### config.mk
export PLATFORM = ihp-sg13g2
export DESIGN_NAME = smc_stream_flat
export DESIGN_NICKNAME = d
export VERILOG_FILES = /design/src/rtl/smc_pkg.sv /design/src/rtl/smc_stream_if.sv /design/src/rtl/smc_dev_calc.sv /design/src/rtl/smc_stream.sv /design/src/flat_wrapper.sv
export SDC_FILE = /design/constraint.sdc
export NUM_CORES = 1
export LEC_CHECK = 0
export ABC_AREA = 1
export ABC_CLOCK_PERIOD_IN_PS = 10500
export BUFFER_PORTS_ARGS = -buffer_cell sg13g2_buf_2
export CAP_MARGIN = 15
export CORE_ASPECT_RATIO = 1.5
export CORE_UTILIZATION = 60
export DETAILED_ROUTE_END_ITERATION = 12
export GPL_TIMING_DRIVEN = 0
export PLACE_DENSITY_LB_ADDON = 0.12
export SLEW_MARGIN = 20
export SYNTH_ARGS = -nofsm -noshare
export SYNTH_HDL_FRONTEND = slang
export SYNTH_HIERARCHICAL = 1
export SYNTH_SLANG_ARGS = --single-unit
### constraint.sdc
create_clock -name clk -period 10.5 [get_ports clk]
set_input_delay 2.1 -clock clk [delete_from_list [all_inputs] [get_ports clk]]
set_output_delay 2.1 -clock clk [all_outputs]
set_load 0.01 [all_outputs]
### src/rtl/smc_pkg.sv
// smc_pkg: shared mode encodings, FSM state type, sum weights and width
// helpers for the streaming sort-and-sum MOSFET calculator.
package smc_pkg;

  // mode[0] picks the metric (0 = g_m, 1 = I_D), mode[1] picks min/max
  localparam logic [1:0] MODE_GM_MIN = 2'b00;
  localparam logic [1:0] MODE_ID_MIN = 2'b01;
  localparam logic [1:0] MODE_GM_MAX = 2'b10;
  localparam logic [1:0] MODE_ID_MAX = 2'b11;

  typedef enum logic [1:0] {
    IDLE,
    COLLECT,
    SUM,
    OUT
  } state_t;

  // weights applied to s0, s1, s2 in the weighted (I_D) sum
  localparam int W_S0 = 3;
  localparam int W_S1 = 4;
  localparam int W_S2 = 5;

  // width of a per-device value
  function automatic int vw_of(input int dw);
    return 3 * dw;
  endfunction

  // width of the batch result, room for 12x the largest value
  function automatic int ow_of(input int dw);
    return 3 * dw + 4;
  endfunction

endpackage

### src/rtl/smc_stream_if.sv
// smc_stream_if: device-beat input stream plus result output stream.
interface smc_stream_if #(
  parameter int DW = 3
);

  logic                           in_valid;
  logic                           in_ready;
  logic [1:0]                     mode;
  logic [DW-1:0]                  w;
  logic [DW-1:0]                  vgs;
  logic [DW-1:0]                  vds;
  logic                           out_valid;
  logic                           out_ready;
  logic [smc_pkg::ow_of(DW)-1:0]  out_data;

  // host / collector side
  modport master (
    output in_valid, mode, w, vgs, vds, out_ready,
    input  in_ready, out_valid, out_data
  );

  // calculator side
  modport slave (
    input  in_valid, mode, w, vgs, vds, out_ready,
    output in_ready, out_valid, out_data
  );

endinterface

### src/rtl/smc_dev_calc.sv
// smc_dev_calc: combinational square-law model of one MOSFET, giving drain
// current and transconductance, both floor-divided by 3.
module smc_dev_calc
  import smc_pkg::*;
#(
  parameter int DW = 3,
  parameter int VT = 1
) (
  input  logic [DW-1:0]        w,
  input  logic [DW-1:0]        vgs,
  input  logic [DW-1:0]        vds,
  output logic [vw_of(DW)-1:0] id,
  output logic [vw_of(DW)-1:0] gm
);

  localparam int VW = vw_of(DW);
  localparam int IW = VW + 1;

  logic [IW-1:0] w_e, vgs_e, vds_e, d, id_num, gm_num;

  // Region select and products at full width; cutoff forces zero instead of wrapping
  always_comb begin
    w_e    = IW'(w);
    vgs_e  = IW'(vgs);
    vds_e  = IW'(vds);
    d      = '0;
    id_num = '0;
    gm_num = '0;
    if (vgs_e > IW'(VT)) begin
      d = vgs_e - IW'(VT);
      if (d > vds_e) begin
        id_num = w_e * vds_e * ((d << 1) - vds_e);
        gm_num = (w_e * vds_e) << 1;
      end else begin
        id_num = w_e * d * d;
        gm_num = (w_e * d) << 1;
      end
    end
    id = VW'(id_num / IW'(3));
    gm = VW'(gm_num / IW'(3));
  end

endmodule

### src/rtl/smc_stream.sv
// smc_stream: per-batch FSM, beat counter, three-deep insertion sort buffer
// and plain/weighted summer, with a registered valid/ready result.
module smc_stream
  import smc_pkg::*;
#(
  parameter int N_DEV = 6,
  parameter int DW    = 3,
  parameter int VT    = 1
) (
  input  logic         clk,
  input  logic         rst,
  smc_stream_if.slave  bus
);

  localparam int VW = vw_of(DW);
  localparam int OW = ow_of(DW);
  localparam int CW = $clog2(N_DEV + 1);

  state_t          state;
  logic [CW-1:0]   cnt;
  logic [1:0]      mode_q;
  logic [VW-1:0]   s0, s1, s2;
  logic            in_ready_q;
  logic            out_valid_q;
  logic [OW-1:0]   out_data_q;

  logic [VW-1:0]   id_v, gm_v, metric, sentinel;
  logic [VW-1:0]   b0, b1, b2, n0, n1, n2;
  logic [1:0]      eff_mode;
  logic [OW-1:0]   sum_plain, sum_weighted, sum_sel;

  smc_dev_calc #(.DW(DW), .VT(VT)) u_dev_calc (
    .w   (bus.w),
    .vgs (bus.vgs),
    .vds (bus.vds),
    .id  (id_v),
    .gm  (gm_v)
  );

  // Insert the current beat into the buffer, seeding with sentinels on the first beat
  always_comb begin
    eff_mode = (state == IDLE) ? bus.mode : mode_q;
    metric   = eff_mode[0] ? id_v : gm_v;
    sentinel = eff_mode[1] ? '0 : '1;
    b0 = (state == IDLE) ? sentinel : s0;
    b1 = (state == IDLE) ? sentinel : s1;
    b2 = (state == IDLE) ? sentinel : s2;
    n0 = b0;
    n1 = b1;
    n2 = b2;
    if (eff_mode[1]) begin
      if (metric > b0) begin
        n0 = metric;
        n1 = b0;
        n2 = b1;
      end else if (metric > b1) begin
        n1 = metric;
        n2 = b1;
      end else if (metric > b2) begin
        n2 = metric;
      end
    end else begin
      if (metric < b2) begin
        n0 = b1;
        n1 = b2;
        n2 = metric;
      end else if (metric < b1) begin
        n0 = b1;
        n1 = metric;
      end else if (metric < b0) begin
        n0 = metric;
      end
    end
  end

  // Batch result from the settled buffer: plain for g_m, weighted for I_D
  always_comb begin
    sum_plain    = OW'(s0) + OW'(s1) + OW'(s2);
    sum_weighted = OW'(s0) * OW'(W_S0) + OW'(s1) * OW'(W_S1) + OW'(s2) * OW'(W_S2);
    sum_sel      = mode_q[0] ? sum_weighted : sum_plain;
  end

  // Batch FSM with registered handshake outputs
  always_ff @(posedge clk) begin
    if (rst) begin
      state       <= IDLE;
      cnt         <= '0;
      mode_q      <= '0;
      s0          <= '0;
      s1          <= '0;
      s2          <= '0;
      in_ready_q  <= 1'b1;
      out_valid_q <= 1'b0;
      out_data_q  <= '0;
    end else begin
      case (state)
        IDLE: begin
          if (bus.in_valid) begin
            mode_q <= bus.mode;
            s0     <= n0;
            s1     <= n1;
            s2     <= n2;
            cnt    <= CW'(1);
            state  <= COLLECT;
          end
        end
        COLLECT: begin
          if (bus.in_valid) begin
            s0  <= n0;
            s1  <= n1;
            s2  <= n2;
            cnt <= cnt + CW'(1);
            if (cnt == CW'(N_DEV - 1)) begin
              in_ready_q <= 1'b0;
              state      <= SUM;
            end
          end
        end
        SUM: begin
          out_data_q  <= sum_sel;
          out_valid_q <= 1'b1;
          state       <= OUT;
        end
        OUT: begin
          if (bus.out_ready) begin
            out_valid_q <= 1'b0;
            in_ready_q  <= 1'b1;
            cnt         <= '0;
            state       <= IDLE;
          end
        end
        default: begin
          in_ready_q  <= 1'b1;
          out_valid_q <= 1'b0;
          state       <= IDLE;
        end
      endcase
    end
  end

  assign bus.in_ready  = in_ready_q;
  assign bus.out_valid = out_valid_q;
  assign bus.out_data  = out_data_q;

endmodule

### src/flat_wrapper.sv
// flat-port wrapper written by rule: the top's interface ports become plain ports
module smc_stream_flat import smc_pkg::*;
#(
  parameter int N_DEV = 6,
  parameter int DW    = 3,
  parameter int VT    = 1
)
  (clk, rst, bus_in_valid, bus_mode, bus_w, bus_vgs, bus_vds, bus_out_ready, bus_in_ready, bus_out_valid, bus_out_data);
  smc_stream_if #(.DW(DW)) bus_i ();
  input  logic clk;
  input  logic rst;
  input wire logic [$bits(bus_i.in_valid)-1:0] bus_in_valid;
  input wire logic [$bits(bus_i.mode)-1:0] bus_mode;
  input wire logic [$bits(bus_i.w)-1:0] bus_w;
  input wire logic [$bits(bus_i.vgs)-1:0] bus_vgs;
  input wire logic [$bits(bus_i.vds)-1:0] bus_vds;
  input wire logic [$bits(bus_i.out_ready)-1:0] bus_out_ready;
  output wire logic [$bits(bus_i.in_ready)-1:0] bus_in_ready;
  output wire logic [$bits(bus_i.out_valid)-1:0] bus_out_valid;
  output wire logic [$bits(bus_i.out_data)-1:0] bus_out_data;
  assign bus_i.in_valid = bus_in_valid;
  assign bus_i.mode = bus_mode;
  assign bus_i.w = bus_w;
  assign bus_i.vgs = bus_vgs;
  assign bus_i.vds = bus_vds;
  assign bus_i.out_ready = bus_out_ready;
  assign bus_in_ready = bus_i.in_ready;
  assign bus_out_valid = bus_i.out_valid;
  assign bus_out_data = bus_i.out_data;
  smc_stream #(.N_DEV(N_DEV), .DW(DW), .VT(VT)) u_core (.clk(clk), .rst(rst), .bus(bus_i));
endmodule
# Yosys cells after proc, flatten, opt, wreduce, memory -nomap -nowiden
# Cells that the tools add are included.
[op_classes]
add_sub_neg = 7
multipliers = 6
n_div = 2
magnitude_cmp = 8
eq_ne = 8
mux = 41
n_reduce_logical = 11
[ops]
columns = ["cell", "count"]
rows = [
  ["9-bit two-way mux", 20],
  ["10-bit two-way mux", 4],
  ["9-bit greater-than comparator", 3],
  ["9-bit less-than comparator", 3],
  ["10-bit by 2-bit divider with 10-bit output (second input constant)", 2],
  ["13-bit by 12-bit adder with 13-bit output", 1],
  ["13-bit by 9-bit adder with 13-bit output", 1],
  ["13-bit two-way mux", 1],
  ["11-bit by 11-bit adder with 12-bit output", 1],
  ["9-bit by 3-bit multiplier with 12-bit output (second input constant)", 1],
  ["4-bit AND reduction", 3],
  ["9-bit by 2-bit multiplier with 11-bit output (second input constant)", 1],
  ["9-bit by 9-bit adder with 10-bit output", 1],
  ["10-bit by 3-bit greater-than comparator with 1-bit output", 1],
  ["7-bit by 6-bit multiplier with 10-bit output", 1],
  ["8-bit by 4-bit multiplier with 10-bit output", 1],
  ["2-bit two-way mux", 5],
  ["3-bit two-way mux", 3],
  ["3-bit case mux with 3 select lines", 1],
  ["4-bit by 4-bit multiplier with 8-bit output", 1],
  ["2-bit case mux with 4 select lines", 1],
  ["3-bit by 3-bit multiplier with 6-bit output", 1],
  ["2-bit inequality test (second input constant)", 3],
  ["2-bit AND reduction", 3],
  ["other kinds (14)", 20],
]
[word_totals]
register_bits = 49
inputBits = 15
out_inout_bits = 15
word_cells = 92

# Depth between registers and ports, before layout
# Gate-level depths: netlist (run 1).
[depth]
depth_word = 12
ltp_mapped = 62
ltp_nobuf = 57

# By module
# Netlist (run 1), hierarchy kept.
[by_module_without_submodules]
columns = ["module", "n_inst", "cells_each", "area_each_um2", "seq_area_each_um2"]
rows = [
  ["smc_stream", 1, 973, 10857.1, 2400.5],
  ["smc_dev_calc", 1, 499, 4412.5, 0.0],
]

# Least setup slack after synthesis (run 1)
# Ideal clock, no wire load.
[synth_timing]
path_kind = "input -> register"
startpoint = "in bus_vgs[1]"
endpoint = "reg u_core.s2[7]"
setup_time_ps = 138
arrival_ps = 6119
required_ps = 10362
slack_ps = 4243
stages = 50
n_path_buf = 3
path_cell_list = "inv_1 > nand2_2 > nor2_2 > nor2_2 > a21oi_2 > nand2_1 > nand2_2 > xor2_1 > xor2_1 > nor2_2 > o21ai_1 > nand2_2 > xnor2_1 > xor2_1 > nor2b_1 > nor2_1 > nand3b_1 > nand3_1 > [... 14 more ...] > nand2b_1 > o21ai_1 > buf_2 > inv_2 > o21ai_1 > a21oi_1 > a21oi_1 > nand2b_1 > nand2_2 > nand2_1 > buf_4 > inv_4 > nor2b_2 > buf_8 > inv_4 > a21oi_1 > o21ai_1 > a221oi_1"
[synth_between]
elab_chain_cells = 12
elab_cells_between_ends = 23
classes_between = "add/sub (2); mul (3); div (2); order compare (6); mux (10)"
[synth_lines]
columns = ["item", "line", "rtl"]
rows = [
  ["start: declaration", "flat_wrapper.sv:15", "input wire logic [$bits(bus_i.vgs)-1:0] bus_vgs;"],
  ["3-bit by 1-bit subtractor with 4-bit output", "smc_dev_calc.sv:30", "d = vgs_e - IW'(VT);"],
  ["4-bit by 4-bit multiplier with 8-bit output / 5-bit by 4-bit subtractor with 6-bit output (equally long branches)", "smc_dev_calc.sv:35, smc_dev_calc.sv:32", ""],
  ["8-bit by 4-bit multiplier with 10-bit output / 7-bit by 6-bit multiplier with 10-bit output (equally long branches)", "smc_dev_calc.sv:35, smc_dev_calc.sv:32", ""],
  ["10-bit two-way mux", "smc_dev_calc.sv:31", "if (d > vds_e) begin"],
  ["10-bit two-way mux (*)", "smc_dev_calc.sv:29", "if (vgs_e > IW'(VT)) begin"],
  ["10-bit by 2-bit divider with 10-bit output (*)", "smc_dev_calc.sv:39", "id = VW'(id_num / IW'(3));"],
  ["named net u_core.id_v[0]", "smc_stream.sv:27", "logic [VW-1:0] id_v, gm_v, metric, sentinel;"],
  ["9-bit two-way mux (*)", "smc_stream.sv:43", "metric = eff_mode[0] ? id_v : gm_v;"],
  ["9-bit greater-than comparator", "smc_stream.sv:59", "end else if (metric > b2) begin"],
  ["9-bit two-way mux", "smc_stream.sv:59", ""],
  ["9-bit two-way mux", "smc_stream.sv:56", "end else if (metric > b1) begin"],
  ["9-bit two-way mux", "smc_stream.sv:52", "if (metric > b0) begin"],
  ["9-bit two-way mux (*)", "smc_stream.sv:51", "if (eff_mode[1]) begin"],
  ["end signal: assignment", "smc_stream.sv:102", "s2 <= n2;"],
  ["end signal: assignment", "smc_stream.sv:111", "s2 <= n2;"],
  ["end: declaration", "smc_stream.sv:22", "logic [VW-1:0] s0, s1, s2;"],
]
# The timed path passes the listed nets; every way through them passes the cells marked *.
# A chain may end at the register's enable or synchronous reset.

# Final worst setup path (run 1)
[layout_timing]
startpoint = "in bus_vgs[0]"
endpoint = "reg u_core.s2[7]"
# The elaborated chain is that of the path after synthesis.

==> run summary, run 1 <==
The run finished with clean final reports. The switching power is a little over 500 uW. After clock tree synthesis, the clock-pin slew on the worst setup and hold paths is 0.03 ns. Clock tree synthesis inserted a total of 9 buffers. The final critical path takes up 78.5% of the cycle.

In this design, the stage delay of the slowest critical-path cell is 0.23 ns. The clock tree synthesis step divided the H-tree into 3 levels. In this run the clock root is driven by a sg13g2_buf_8. Setup repair after global routing left no endpoint under its margin.

The number of pins exceeding their max-slew limit in the final report is 0. For this run, the leading register cell type out of synthesis is sg13g2_dfrbpq_1. The parity-gate share of the synthesized area counting xor and xnor cells came out at 12.0%. The maximum vdd ir drop came out at 1310 uV. The count of non-filler cells in the finished layout is approximately 1.6k. The simple-gate portion of the synthesized area came out at between 30% and 40%. For this run, design rule violations remaining after detail routing come to 0. The post-CTS setup buffer count came out at 0. The total internal power came out at about 630 uW. After synthesis, flip-flops and latches occupy 15.7% of the total area.

The share of layout cells above drive strength 1 came out at 9.47%. The number of max-fanout violations in the final report came out at 0. The tapcell count came out at 0. The total global routing track utilization is around an eighth. The estimated wirelength of the detail-placed design is 30.6 mm. The worst setup path is captured at a register.

For the worst setup path, the data arrival time is 8.27 ns. Entering global routing, the biggest net connects 9 pins. The required time of the worst setup path is 10.53 ns. The antenna diode count is 0.

The worst clock skew on the final layout is 0.00538 ns. Summed over all instances, the cell type with the most area after synthesis is sg13g2_dfrbpq_1. The power consumption came out at 1150 uW.

Timing would allow up to 0.121 GHz. For the pin with the worst max-slew slack, the measured transition is 0.361 ns. The combinational family with the most area after synthesis is simple AND/OR/NAND/NOR gates. The number of hold-slack violations in the final timing report came out at 0. The compound-cell area share of the yosys netlist came out at 24.1%. The overall die area is about 38,000 um2. Dividing the detail-routed wire length by the instance count gives 22.0 um. After detailed routing, the total wire length is 35.5 mm.

The worst hold path begins at u_core/bus.out_valid. The via count of the first global-routing pass came to approximately 8.7k. The net switching share of the total power came out at 45.2%. Hold repair after CTS inserted 0 buffers. The post-detailed-route count of antenna-violating nets is 0. For the worst flop-to-flop path, the logic depth is 30. Synthesis inferred 49 register bits. After global routing the overflow that remains totals 0. The number of synthesis warnings came out at 5. The weighted congestion at the end of routability-driven global placement came out at 0.538. The number of placed instances with taps included came out at 1,599. The area share of the largest cell type after synthesis is 15.7%.

Relative to the synthesized area, the layout overhead comes to 7.95%. The net count of the finished layout is 1,625. The wire length of the first global-routing pass is 54.9 mm. The register cell area after layout is 2400 um2. The initial utilization of the core area, before any placement, comes to 61.1%. Counting stages on the worst path, the most repeated cell is sg13g2_nand2_1. The number of different library cells in the post-synthesis netlist is 35.

The min-delay analysis places its worst path in the category reg2reg. The final-layout fill cell count is about 1.5k. Cells fill 66.0% of the core in the end. The height of the chip came out at 230 um. Counting every sink on the clock net gives 49. The mean cell area of the mapped netlist is 10.4 um2. After clock tree synthesis, the repair step resized 0 gates. The synthesized netlist occupies a cell area of 15,300 um2.

The floorplan die width came out at 165 um. In this run, the clock network consumes 10.2% of the power. In this run the register-to-register setup slack is about 6.4 ns.

The insertion delay to the later sink of the worst-skew pair came out at 0.18 ns. The count of pins on the block boundary came out at 30. The number of buffers on the longest clock path is 2. The floorplan step defined a core boundary enclosing 25,000 um2. The library cells used most frequently in the layout, excluding fill and tap cells, are 276 x sg13g2_nand2_1, 177 x sg13g2_a21oi_1, 170 x sg13g2_o21ai_1. The critical path startpoint category is an input pin. The library cell used most frequently in the layout, excluding fill and tap cells, is sg13g2_nand2_1. The standard-cell row count came out at 51. The area of the multi-input gates came out at 10,800 um2. The number of optimization iterations in the first detailed-route pass came out at 5. The worst hold path cell count came out at 2.

The fraction of synthesized area in multiplexers came out at 0%. By startpoint and endpoint, the worst setup path is classified as in2reg. The initial antenna violation count is 0. The cell area power density came out at 69.5 nW/um2. The endpoint identified for the worst register-to-register timing path is u_core/s2[7]. The leakage power is 0.588 uW. Across the run, the number of max-cap violations was 0. After routing, the total negative slack on setup checks comes to 0 ns. The relative contribution of combinational cells to total power came out at 65.9%. The routed layout has 9,882 vias. Yosys attributes the largest share of cell area to sg13g2_dfrbpq_1 16%, sg13g2_nand2_1 13%, sg13g2_a21oi_1 11%, sg13g2_o21ai_1 10%, sg13g2_xnor2_1 7.1%. The number of setup violations in the final report is 0. The largest fanout on the critical path is 8. Subtracting the final worst setup slack from the clock period gives between 8 and 9 ns.

The first routing iteration left 881 violations. In this run the tool buffered the top-level ports with 23 buffer cells. Among all stages on the critical path, the largest delay is contributed by sg13g2_buf_1. The worst hold path terminates at u_core/bus.out_valid. The fraction of power consumed by sequential logic is 23.9%.

In the synthesized netlist, the number of instances is 1,472. The headroom to the max-slew limit is 85.6%. The detailed-route vias per instance is 6.12. The startpoint of the most critical register-to-register path is u_core/mode_q[0]. The clock tree from TritonCTS is done. The smallest hold slack is 0.303 ns.
## final cells by class
cell class | instances | area share, %
Clock buffer | 9 | 1.29
Timing Repair Buffer | 74 | 3.51
Tie cell | 55 | 2.42
Buffer | 94 | 6.69
Inverter | 166 | 5.78
Clock inverter | 7 | 0.231
Sequential cell | 49 | 14.6
Multi-Input combinational cell | 1161 | 65.5
## registers in the layout, summed over array words and instances, names as in the netlist
signal	flops
u_core/bus.out_data	13
u_core/s0	9
u_core/s1	9
u_core/s2	9
u_core/cnt	3
u_core/mode_q	2
u_core/state	2
u_core/bus.in_ready	1
u_core/bus.out_valid	1
## through the flow
stage          worst slack (ns)  area, um2
2_1_floorplan              4.24      15700
3_3_place_gp               3.26      15900
3_5_place_dp               2.19      16200
4_1_cts                    2.37      16500
5_1_grt                    1.63      16500
6_report                   2.26      16500
## cell usage after synthesis, types with 20 or more instances
cell and n:
sg13g2_nand2_1 276, sg13g2_o21ai_1 170, sg13g2_nor2_1 131, sg13g2_dfrbpq_1 49, sg13g2_nand3_1 82, sg13g2_xnor2_1 75, sg13g2_xor2_1 51, sg13g2_buf_1 43
sg13g2_nand2b_1 43, sg13g2_inv_1 149, sg13g2_nor2b_1 23, sg13g2_a221oi_1 20, sg13g2_nand2_2 33, sg13g2_a21oi_1 177
## how the worst max path moves through the flow
stage,start,to,slack [ns],cells past startpoint
final,bus_vgs[0],u_core/s2[7],2.26,58
after floorplan,bus_vgs[1],u_core/s2[7],4.24,50
after global placement,bus_vgs[0],u_core/s2[7],3.26,56
after detailed placement,bus_vgs[0],u_core/s2[7],2.19,58
after global routing,bus_vgs[0],u_core/s2[7],1.63,60
after CTS,bus_vgs[0],u_core/s2[7],2.37,58
## power by group through the flow
stage | Combinational, uW | Clock, uW | Sequential [uW]
floorplan | 589 | 0 | 275
global placement | 706 | 0 | 275
detailed placement | 740 | 0 | 276
CTS | 742 | 119 | 273
global route | 832 | 126 | 274
finish | 755 | 117 | 273
## logic make-up (layout without fill, tap and decap cells)
family,Yosys count,in the layout
flip-flops,49,49
AO/OA/AOI/OAI,387,387
XOR/XNOR,126,126
other,2,55
AND/OR/NAND/NOR,648,648
buffers and inverters,260,350
## metal layers
layer / track usage [%] / routed length (um)
Metal2: 36.8 / 18900
Metal3: 12.6 / 10000
Metal4: 4.13 / 6500
Metal5: 0 / 23
## worst max-delay path, delay by kind of cell
family	cells	cell delay, ns
AO/OA/AOI/OAI	8	0.75
buffers and inverters	16	2.02
AND/OR/NAND/NOR	31	2.91
XOR/XNOR	3	0.50
Note: power is estimated with default switching activity, not from simulation.
==> run 2: changes to the inputs <==
- ABC_CLOCK_PERIOD_IN_PS: 10500 -> 7500
- clock period: 10.5 -> 7.5 ns (I/O delays scaled with it)
==> run summary, run 2 (synthesis results as in run 1) <==
The depth of the worst register-to-register path was 30 (unchanged). The final routed wire length divided by cell count was 21.9 um (was 22.0 um). The most common cell after layout, fill and taps aside is sg13g2_nand2_1 (unchanged). The maximum vdd ir drop came to 1840 uV (was 1310 uV). The final-layout fill cell count was 1,467 (was 1,471). The standard-cell row count is 51 (unchanged). The wire length of the first global-routing pass came to 54.9 mm (unchanged). The weighted congestion at the end of routability-driven global placement is 0.538 (unchanged). The count of non-filler cells in the finished layout came out at 1,628 (was 1,615). The insertion delay to the later sink of the worst-skew pair came out at 0.18 ns (about the same).

The count of pins on the block boundary came out at 30 (unchanged). The relative contribution of combinational cells to total power came out at 66.2% (was 65.9%). The number of max-fanout violations in the final report is 0 (unchanged).

The number of nets in the layout came out at 1,638 (was 1,625). The final routed DRC violation total is 0 (unchanged). The number of violations of the max-capacitance limit is 0 (unchanged). The number of flip-flops under the largest register name came to 13 (unchanged). The net switching share of the total power came to 45.1% (was 45.2%). The startpoint of the most critical register-to-register path is u_core/mode_q[0] (unchanged).

The proportion of power drawn by the clock network came out at 10.1% (was 10.2%). The maximum level of the CTS H-tree came out at 3 (unchanged). The post-detailed-route count of antenna-violating nets was 0 (unchanged). The shortest clock period the worst path allows after layout is 7.01 ns.

The delay of the slowest cell on the worst path is 0.21 ns (was 0.23 ns). The core region area was 25,000 um2 (unchanged). The largest fanout on the critical path came to 8 (unchanged).

The start point of the critical path is bus_vgs[0] (unchanged). The number of buffers inserted by port buffering is 23 (unchanged). The slack of the critical path came out at 0.487 ns (was 2.26 ns). The total of hold buffers inserted after clock tree synthesis came to 0 (unchanged). The path category of the worst min-delay check is reg2reg (unchanged). The clock tree from TritonCTS is done (unchanged). The final cell area excluding filler cells is 16,600 um2 (was 16,500 um2). The classification of the worst setup path is in2reg (unchanged). The placed cell area is 16,200 um2 (unchanged). The number of buffers on the longest clock path came out at 2 (unchanged). The power consumption came out at 1610 uW (was 1150 uW). The number of pins exceeding their max-slew limit in the final report came out at 0 (unchanged). The via count of the first global-routing pass was 8,740 (unchanged). The worst path arrival time was 7.04 ns (was 8.27 ns).

The wire length after detailed routing is 35.7 mm (was 35.5 mm). The share of layout cells above drive strength 1 came out at 10.1% (was 9.47%). The worst setup slack before clock tree synthesis came to -0.210 ns (was 2.19 ns).

The timing endpoint of the critical path is u_core/s2[7] (unchanged). The number of optimization iterations in the first detailed-route pass was 5 (unchanged). Of the available clock period, the critical path in the final layout requires about 94%. The antenna diode count is 0 (unchanged). The kind of capture point of the worst setup path is a register (unchanged).

The total internal power came out at 886 uW (was 627 uW). The maximum number of pins on one net before global-route repair is 9 (unchanged). The total global routing track utilization came out at 12.6% (unchanged).

RSZ-0062 raised after global routing: false (unchanged). The estimated wirelength of the detail-placed design is 30.6 mm (unchanged). The cell with the most instances on the worst path is sg13g2_buf_2 (was sg13g2_nand2_1). The residual overflow from global routing is 0 (unchanged). The initial antenna violation count is 0 (unchanged). The critical path startpoint category was an input pin (unchanged).

The cell area power density is 97.1 nW/um2 (was 69.5 nW/um2). The worst setup slack for register-to-register paths is 3.69 ns (was 6.41 ns). The number of placed instances with taps included came out at 1,599 (unchanged). The number of setup violations in the final report was 0 (unchanged). The fmax came out at 0.143 GHz.

The number of clock buffers inserted by TritonCTS is 9 (unchanged). The number of hold-slack violations in the final timing report came out at 0 (unchanged). The smallest hold slack is 0.304 ns (was 0.303 ns).

The actual slew at the worst max-slew pin is 0.382 ns (was 0.361 ns). The fraction of power consumed by sequential logic is 23.7% (was 23.9%). The initial standard-cell utilization of the core is 61.1% (unchanged). Outcome: finished clean (unchanged). The via total after detailed routing is 9,977 (was 9,882). The overall die area is 38,100 um2 (unchanged). The clock root buffer master is sg13g2_buf_8 (unchanged). The number of sinks handled by clock tree synthesis is 49 (unchanged). The switching power came out at 728 uW (was 518 uW). The height of the chip is 230 um (unchanged). The headroom to the max-slew limit was 84.8% (was 85.6%). The detailed-route vias per instance is 6.13 (was 6.12). The required time of the worst setup path is 7.53 ns (was 10.53 ns). The cell at the slowest stage of the critical path is sg13g2_o21ai_1 (was sg13g2_buf_1). The end of the worst register-to-register path is u_core/s2[7] (unchanged). The leakage power is 0.581 uW (was 0.588 uW).

The worst clock skew on the final layout is 0.00542 ns (was 0.00538 ns). The clock-pin slew on the worst setup and hold paths came out at 0.03 ns (about the same). The layout overhead on the synthesized area is 8.89% (was 7.95%). The tapcell count is 0 (unchanged). The DRC marker count from the first detailed-route iteration came out at 973 (was 881). Highest-count cells in the layout ignoring fill and taps: 276 x sg13g2_nand2_1, 177 x sg13g2_a21oi_1, 170 x sg13g2_o21ai_1 (unchanged). The floorplan die width came out at 165 um (unchanged).
==> run 2: cell count changes in the layout (fill, tap and decap cells not counted) <==
cell / before / now
sg13g2_nor3_2: 0 / 1
sg13g2_buf_2: 41 / 49
sg13g2_nor4_1: 3 / 2
sg13g2_nor3_1: 14 / 13
sg13g2_buf_1: 94 / 98
sg13g2_buf_8: 22 / 23
sg13g2_nor4_2: 0 / 1
==> run 2: cell type report <==
cell class | instances | area (um2) | area share, %
Multi-Input combinational cell | 1161 | 10800 | 65.1
Sequential cell | 49 | 2400 | 14.4
Buffer | 94 | 1100 | 6.63
Inverter | 166 | 953 | 5.73
Timing Repair Buffer | 87 | 704 | 4.23
Tie cell | 55 | 399 | 2.40
Clock buffer | 9 | 212 | 1.28
Clock inverter | 7 | 38.1 | 0.229
==> run 2: worst min-delay path by stage <==
stage / startpoint / to / cells past startpoint
global placement: u_core/bus.out_valid / u_core/bus.out_valid / 2
finish: u_core/bus.out_valid / u_core/bus.out_valid / 2
CTS: u_core/bus.out_data[11] / u_core/bus.out_data[11] / 2
detailed placement: u_core/bus.out_data[11] / u_core/bus.out_data[11] / 2
global route: u_core/bus.out_data[10] / u_core/bus.out_data[10] / 2
floorplan: u_core/mode_q[1] / u_core/mode_q[1] / 2
==> run 2: critical path, delay by kind of cell <==
family | cells | cell delay (ns)
AND/OR/NAND/NOR | 26 | 2.32
XOR/XNOR | 3 | 0.46
buffers and inverters | 15 | 1.57
AO/OA/AOI/OAI | 11 | 1.19
==> run 2: metrics by stage <==
step	setup TNS (ns)	util (%)
finish	0	66.6
global route	0	66.6
CTS	0	66.0
detailed placement	-1.33	65.0
global placement	0	63.5
floorplan	0	-
==> run 2: routing by layer <==
layer / part of all wire [%] / wire length, um / track usage [%]
Metal3: 28 / 10100 / 12.6
Metal4: 19 / 6630 / 4.13
Metal2: 53 / 18900 / 36.8
Metal5: 0.11 / 41 / 0
==> run 2: power groups by stage <==
stage                     sequential, uW  clock (uW)  combinational, uW
after floorplan                      385           0                824
after global placement               385           0                988
after detailed placement             386           0               1040
after CTS                            383         167               1040
after global routing                 383         176               1180
final                                383         163               1070
==> run 2: timing repair <==
item,in CTS,in global routing
setup buffers,0,13
setup endpoints to repair,1,26
gates resized for setup,1,8
pin swaps,0,8
==> run 3: changes to the inputs <==
- BUFFER_PORTS_ARGS: -buffer_cell sg13g2_buf_2 -> default
- DONT_BUFFER_PORTS: default -> 1
==> run summary, run 3 (synthesis results as in run 1) <==
Outcome: finished clean (unchanged). The residual overflow from global routing came to 0 (unchanged). The number of max-fanout violations in the final report came out at 0 (unchanged).

The most common cell after layout, fill and taps aside is sg13g2_nand2_1 (unchanged). The number of nets in the layout is 1,617 (was 1,638). The worst clock skew on the final layout is 0.00559 ns (was 0.00542 ns). The switching power is 725 uW (was 728 uW). The headroom to the max-slew limit is 86.8% (was 84.8%). The required time of the worst setup path came to 7.52 ns (was 7.53 ns). The number of optimization iterations in the first detailed-route pass came out at 5 (unchanged). The number of sinks handled by clock tree synthesis came to 49 (unchanged). The maximum level of the CTS H-tree came to 3 (unchanged). The largest fanout on the critical path was 8 (unchanged). The insertion delay to the later sink of the worst-skew pair is 0.18 ns (about the same). The layout overhead on the synthesized area came out at 7.40% (was 8.89%). The critical path startpoint category was an input pin (unchanged). The number of buffers inserted by port buffering came out at 0 (was 23).

The antenna diode count is 0 (unchanged). The count of pins on the block boundary came out at 30 (unchanged). Highest-count cells in the layout ignoring fill and taps: 275 x sg13g2_nand2_1, 177 x sg13g2_a21oi_1, 170 x sg13g2_o21ai_1 (was 276 x sg13g2_nand2_1, 177 x sg13g2_a21oi_1, 170 x sg13g2_o21ai_1). The number of placed instances with taps included came out at 1,576 (was 1,599).

The detailed-route vias per instance came out at 6.22 (was 6.13). The number of clock buffers inserted by TritonCTS is 9 (unchanged). The total of hold buffers inserted after clock tree synthesis is 0 (unchanged). The share of layout cells above drive strength 1 is 8.59% (was 10.1%). The final routed DRC violation total came to 0 (unchanged). The number of flip-flops under the largest register name is 13 (unchanged). The number of violations of the max-capacitance limit came out at 0 (unchanged). The number of buffers on the longest clock path was 2 (unchanged). The final routed wire length divided by cell count is 21.8 um (was 21.9 um).

The overall die area came to 38,100 um2 (unchanged). The initial standard-cell utilization of the core is 61.1% (unchanged). The DRC marker count from the first detailed-route iteration is 935 (was 973). The number of hold-slack violations in the final timing report is 0 (unchanged). The leakage power came out at 0.598 uW (was 0.581 uW). The via total after detailed routing is 9,996 (was 9,977). The fraction of power consumed by sequential logic is 23.8% (was 23.7%). The relative contribution of combinational cells to total power is 66.2% (about the same).

The number of cells on the critical path came out at 56 (was 55). The number of pins exceeding their max-slew limit in the final report came out at 0 (unchanged). The total global routing track utilization came out at 12.3% (was 12.6%). The post-detailed-route count of antenna-violating nets came out at 0 (unchanged). The actual slew at the worst max-slew pin came out at 0.330 ns (was 0.382 ns). The start point of the critical path is bus_vgs[0] (unchanged). The net switching share of the total power is 45.1% (about the same). The count of non-filler cells in the finished layout was 1,607 (was 1,628). The via count of the first global-routing pass is 8,582 (was 8,740). The maximum number of pins on one net before global-route repair is 9 (unchanged).

The wire length of the first global-routing pass was 53.8 mm (was 54.9 mm). The combined buffer and inverter count along the critical path is 12 (was 15). The timing endpoint of the critical path is u_core/s2[7] (unchanged).

The maximum vdd ir drop came out at 2160 uV (was 1840 uV). The shortest clock period the worst path allows after layout is 7.00 ns (was 7.01 ns). The height of the chip is 230 um (unchanged). The wire length after detailed routing came out at 35.0 mm (was 35.7 mm).

The utilization of the core after routing came out at 65.6% (was 66.6%). The dominant delay contributor by cell family on the critical path is simple AND/OR/NAND/NOR gates (unchanged). The number of setup violations in the final report is 0 (unchanged). The initial antenna violation count is 0 (unchanged). The clock tree from TritonCTS is done (unchanged). The tapcell count is 0 (unchanged). The smallest hold slack came to 0.299 ns (was 0.304 ns). The delay of the slowest cell on the worst path is 0.22 ns (was 0.21 ns). The weighted congestion at the end of routability-driven global placement is 0.529 (was 0.538). The clock root buffer master is sg13g2_buf_8 (unchanged).

The fmax is 0.143 GHz (about the same). The floorplan die width is 165 um (unchanged). The worst setup slack for register-to-register paths is 3.57 ns (was 3.69 ns). The core region area came out at 25,000 um2 (unchanged). The clock-pin slew on the worst setup and hold paths came out at 0.03 ns (about the same). The fraction of the cycle the final worst path needs is 93.4% (was 93.5%). The path category of the worst min-delay check is reg2reg (unchanged).

The estimated wirelength of the detail-placed design came to 30.2 mm (was 30.6 mm). The depth of the worst register-to-register path is 30 (unchanged). The proportion of power drawn by the clock network is 10.0% (was 10.1%). The end of the worst register-to-register path was u_core/s2[7] (unchanged). The classification of the worst setup path is in2reg (unchanged). The total internal power was 884 uW (was 886 uW). The standard-cell row count is 51 (unchanged).

The cell with the most instances on the worst path is sg13g2_nand2_1 (was sg13g2_buf_2). The worst path arrival time is 7.02 ns (was 7.04 ns). The startpoint of the most critical register-to-register path is u_core/mode_q[0] (unchanged). The cell area power density was 98.2 nW/um2 (was 97.1 nW/um2). The cell at the slowest stage of the critical path was sg13g2_o21ai_1 (unchanged). The kind of capture point of the worst setup path is a register (unchanged).
-- run 3: cell types whose count changed in the layout (fill, tap and decap cells not counted), sizes merged --
cell | previous run | this run
buf | 190 | 169
-- run 3: stage by stage --
| stage | setup WS, ns | area [um2] | setup TNS (ns) | power [uW] |
|---|---|---|---|---|
| after floorplan | 1.84 | 15700 | 0 | 1210 |
| after global placement | 0.952 | 15700 | 0 | 1370 |
| after detailed placement | -0.0749 | 16000 | -0.120 | 1420 |
| after CTS | 0.109 | 16300 | 0 | 1580 |
| after global routing | -0.00131 | 16400 | -0.00131 | 1730 |
| final | 0.498 | 16400 | 0 | 1610 |
-- run 3: worst min path at each step --
stage	startpoint	to	cells after the start
2_1_floorplan	u_core/mode_q[1]	u_core/mode_q[1]	2
3_3_place_gp	u_core/cnt[1]	u_core/cnt[1]	2
3_5_place_dp	u_core/cnt[1]	u_core/cnt[1]	2
4_1_cts	u_core/cnt[1]	u_core/cnt[1]	2
5_1_grt	u_core/cnt[1]	u_core/cnt[1]	2
6_report	u_core/cnt[1]	u_core/cnt[1]	2
-- run 3: layer usage --
layer,up-vias,routed length [um],part of all wire [%],global-route usage (%)
Metal5,-,26,0.074,0
Metal4,20,6630,19,3.57
Metal3,623,10100,29,12.3
Metal2,4331,18200,52,36.5
Metal1,5022,-,-,-
-- run 3: final cells by class --
cell class                      count  area, um2
Clock inverter                      7       38.1
Multi-Input combinational cell   1161      10800
Clock buffer                        9        212
Inverter                          166        953
Sequential cell                    49       2400
Fill cell                        1453       8580
Tie cell                           55        399
Buffer                             94       1100
Timing Repair Buffer               66        492
-- run 3: worst reg2reg max path, delay by kind of cell (launching register included) --
| kind | cells | stage delay [ns] |
|---|---|---|
| AND/OR/NAND/NOR | 7 | 0.76 |
| flip-flops | 1 | 0.17 |
| buffers and inverters | 16 | 2.18 |
| AO/OA/AOI/OAI | 7 | 0.72 |
-- run 3: timing repair --
action / CTS / global route
setup buffers: 0 / 15
endpoints found under the setup margin: 0 / 17
gates resized for setup: 0 / 7
-- run 3: power groups by stage --
stage	clock, uW	combinational, uW	sequential [uW]
after global placement	0	987	385
final	161	1070	382
after floorplan	0	824	385
after detailed placement	0	1040	386
after global routing	171	1180	383
after CTS	163	1040	382
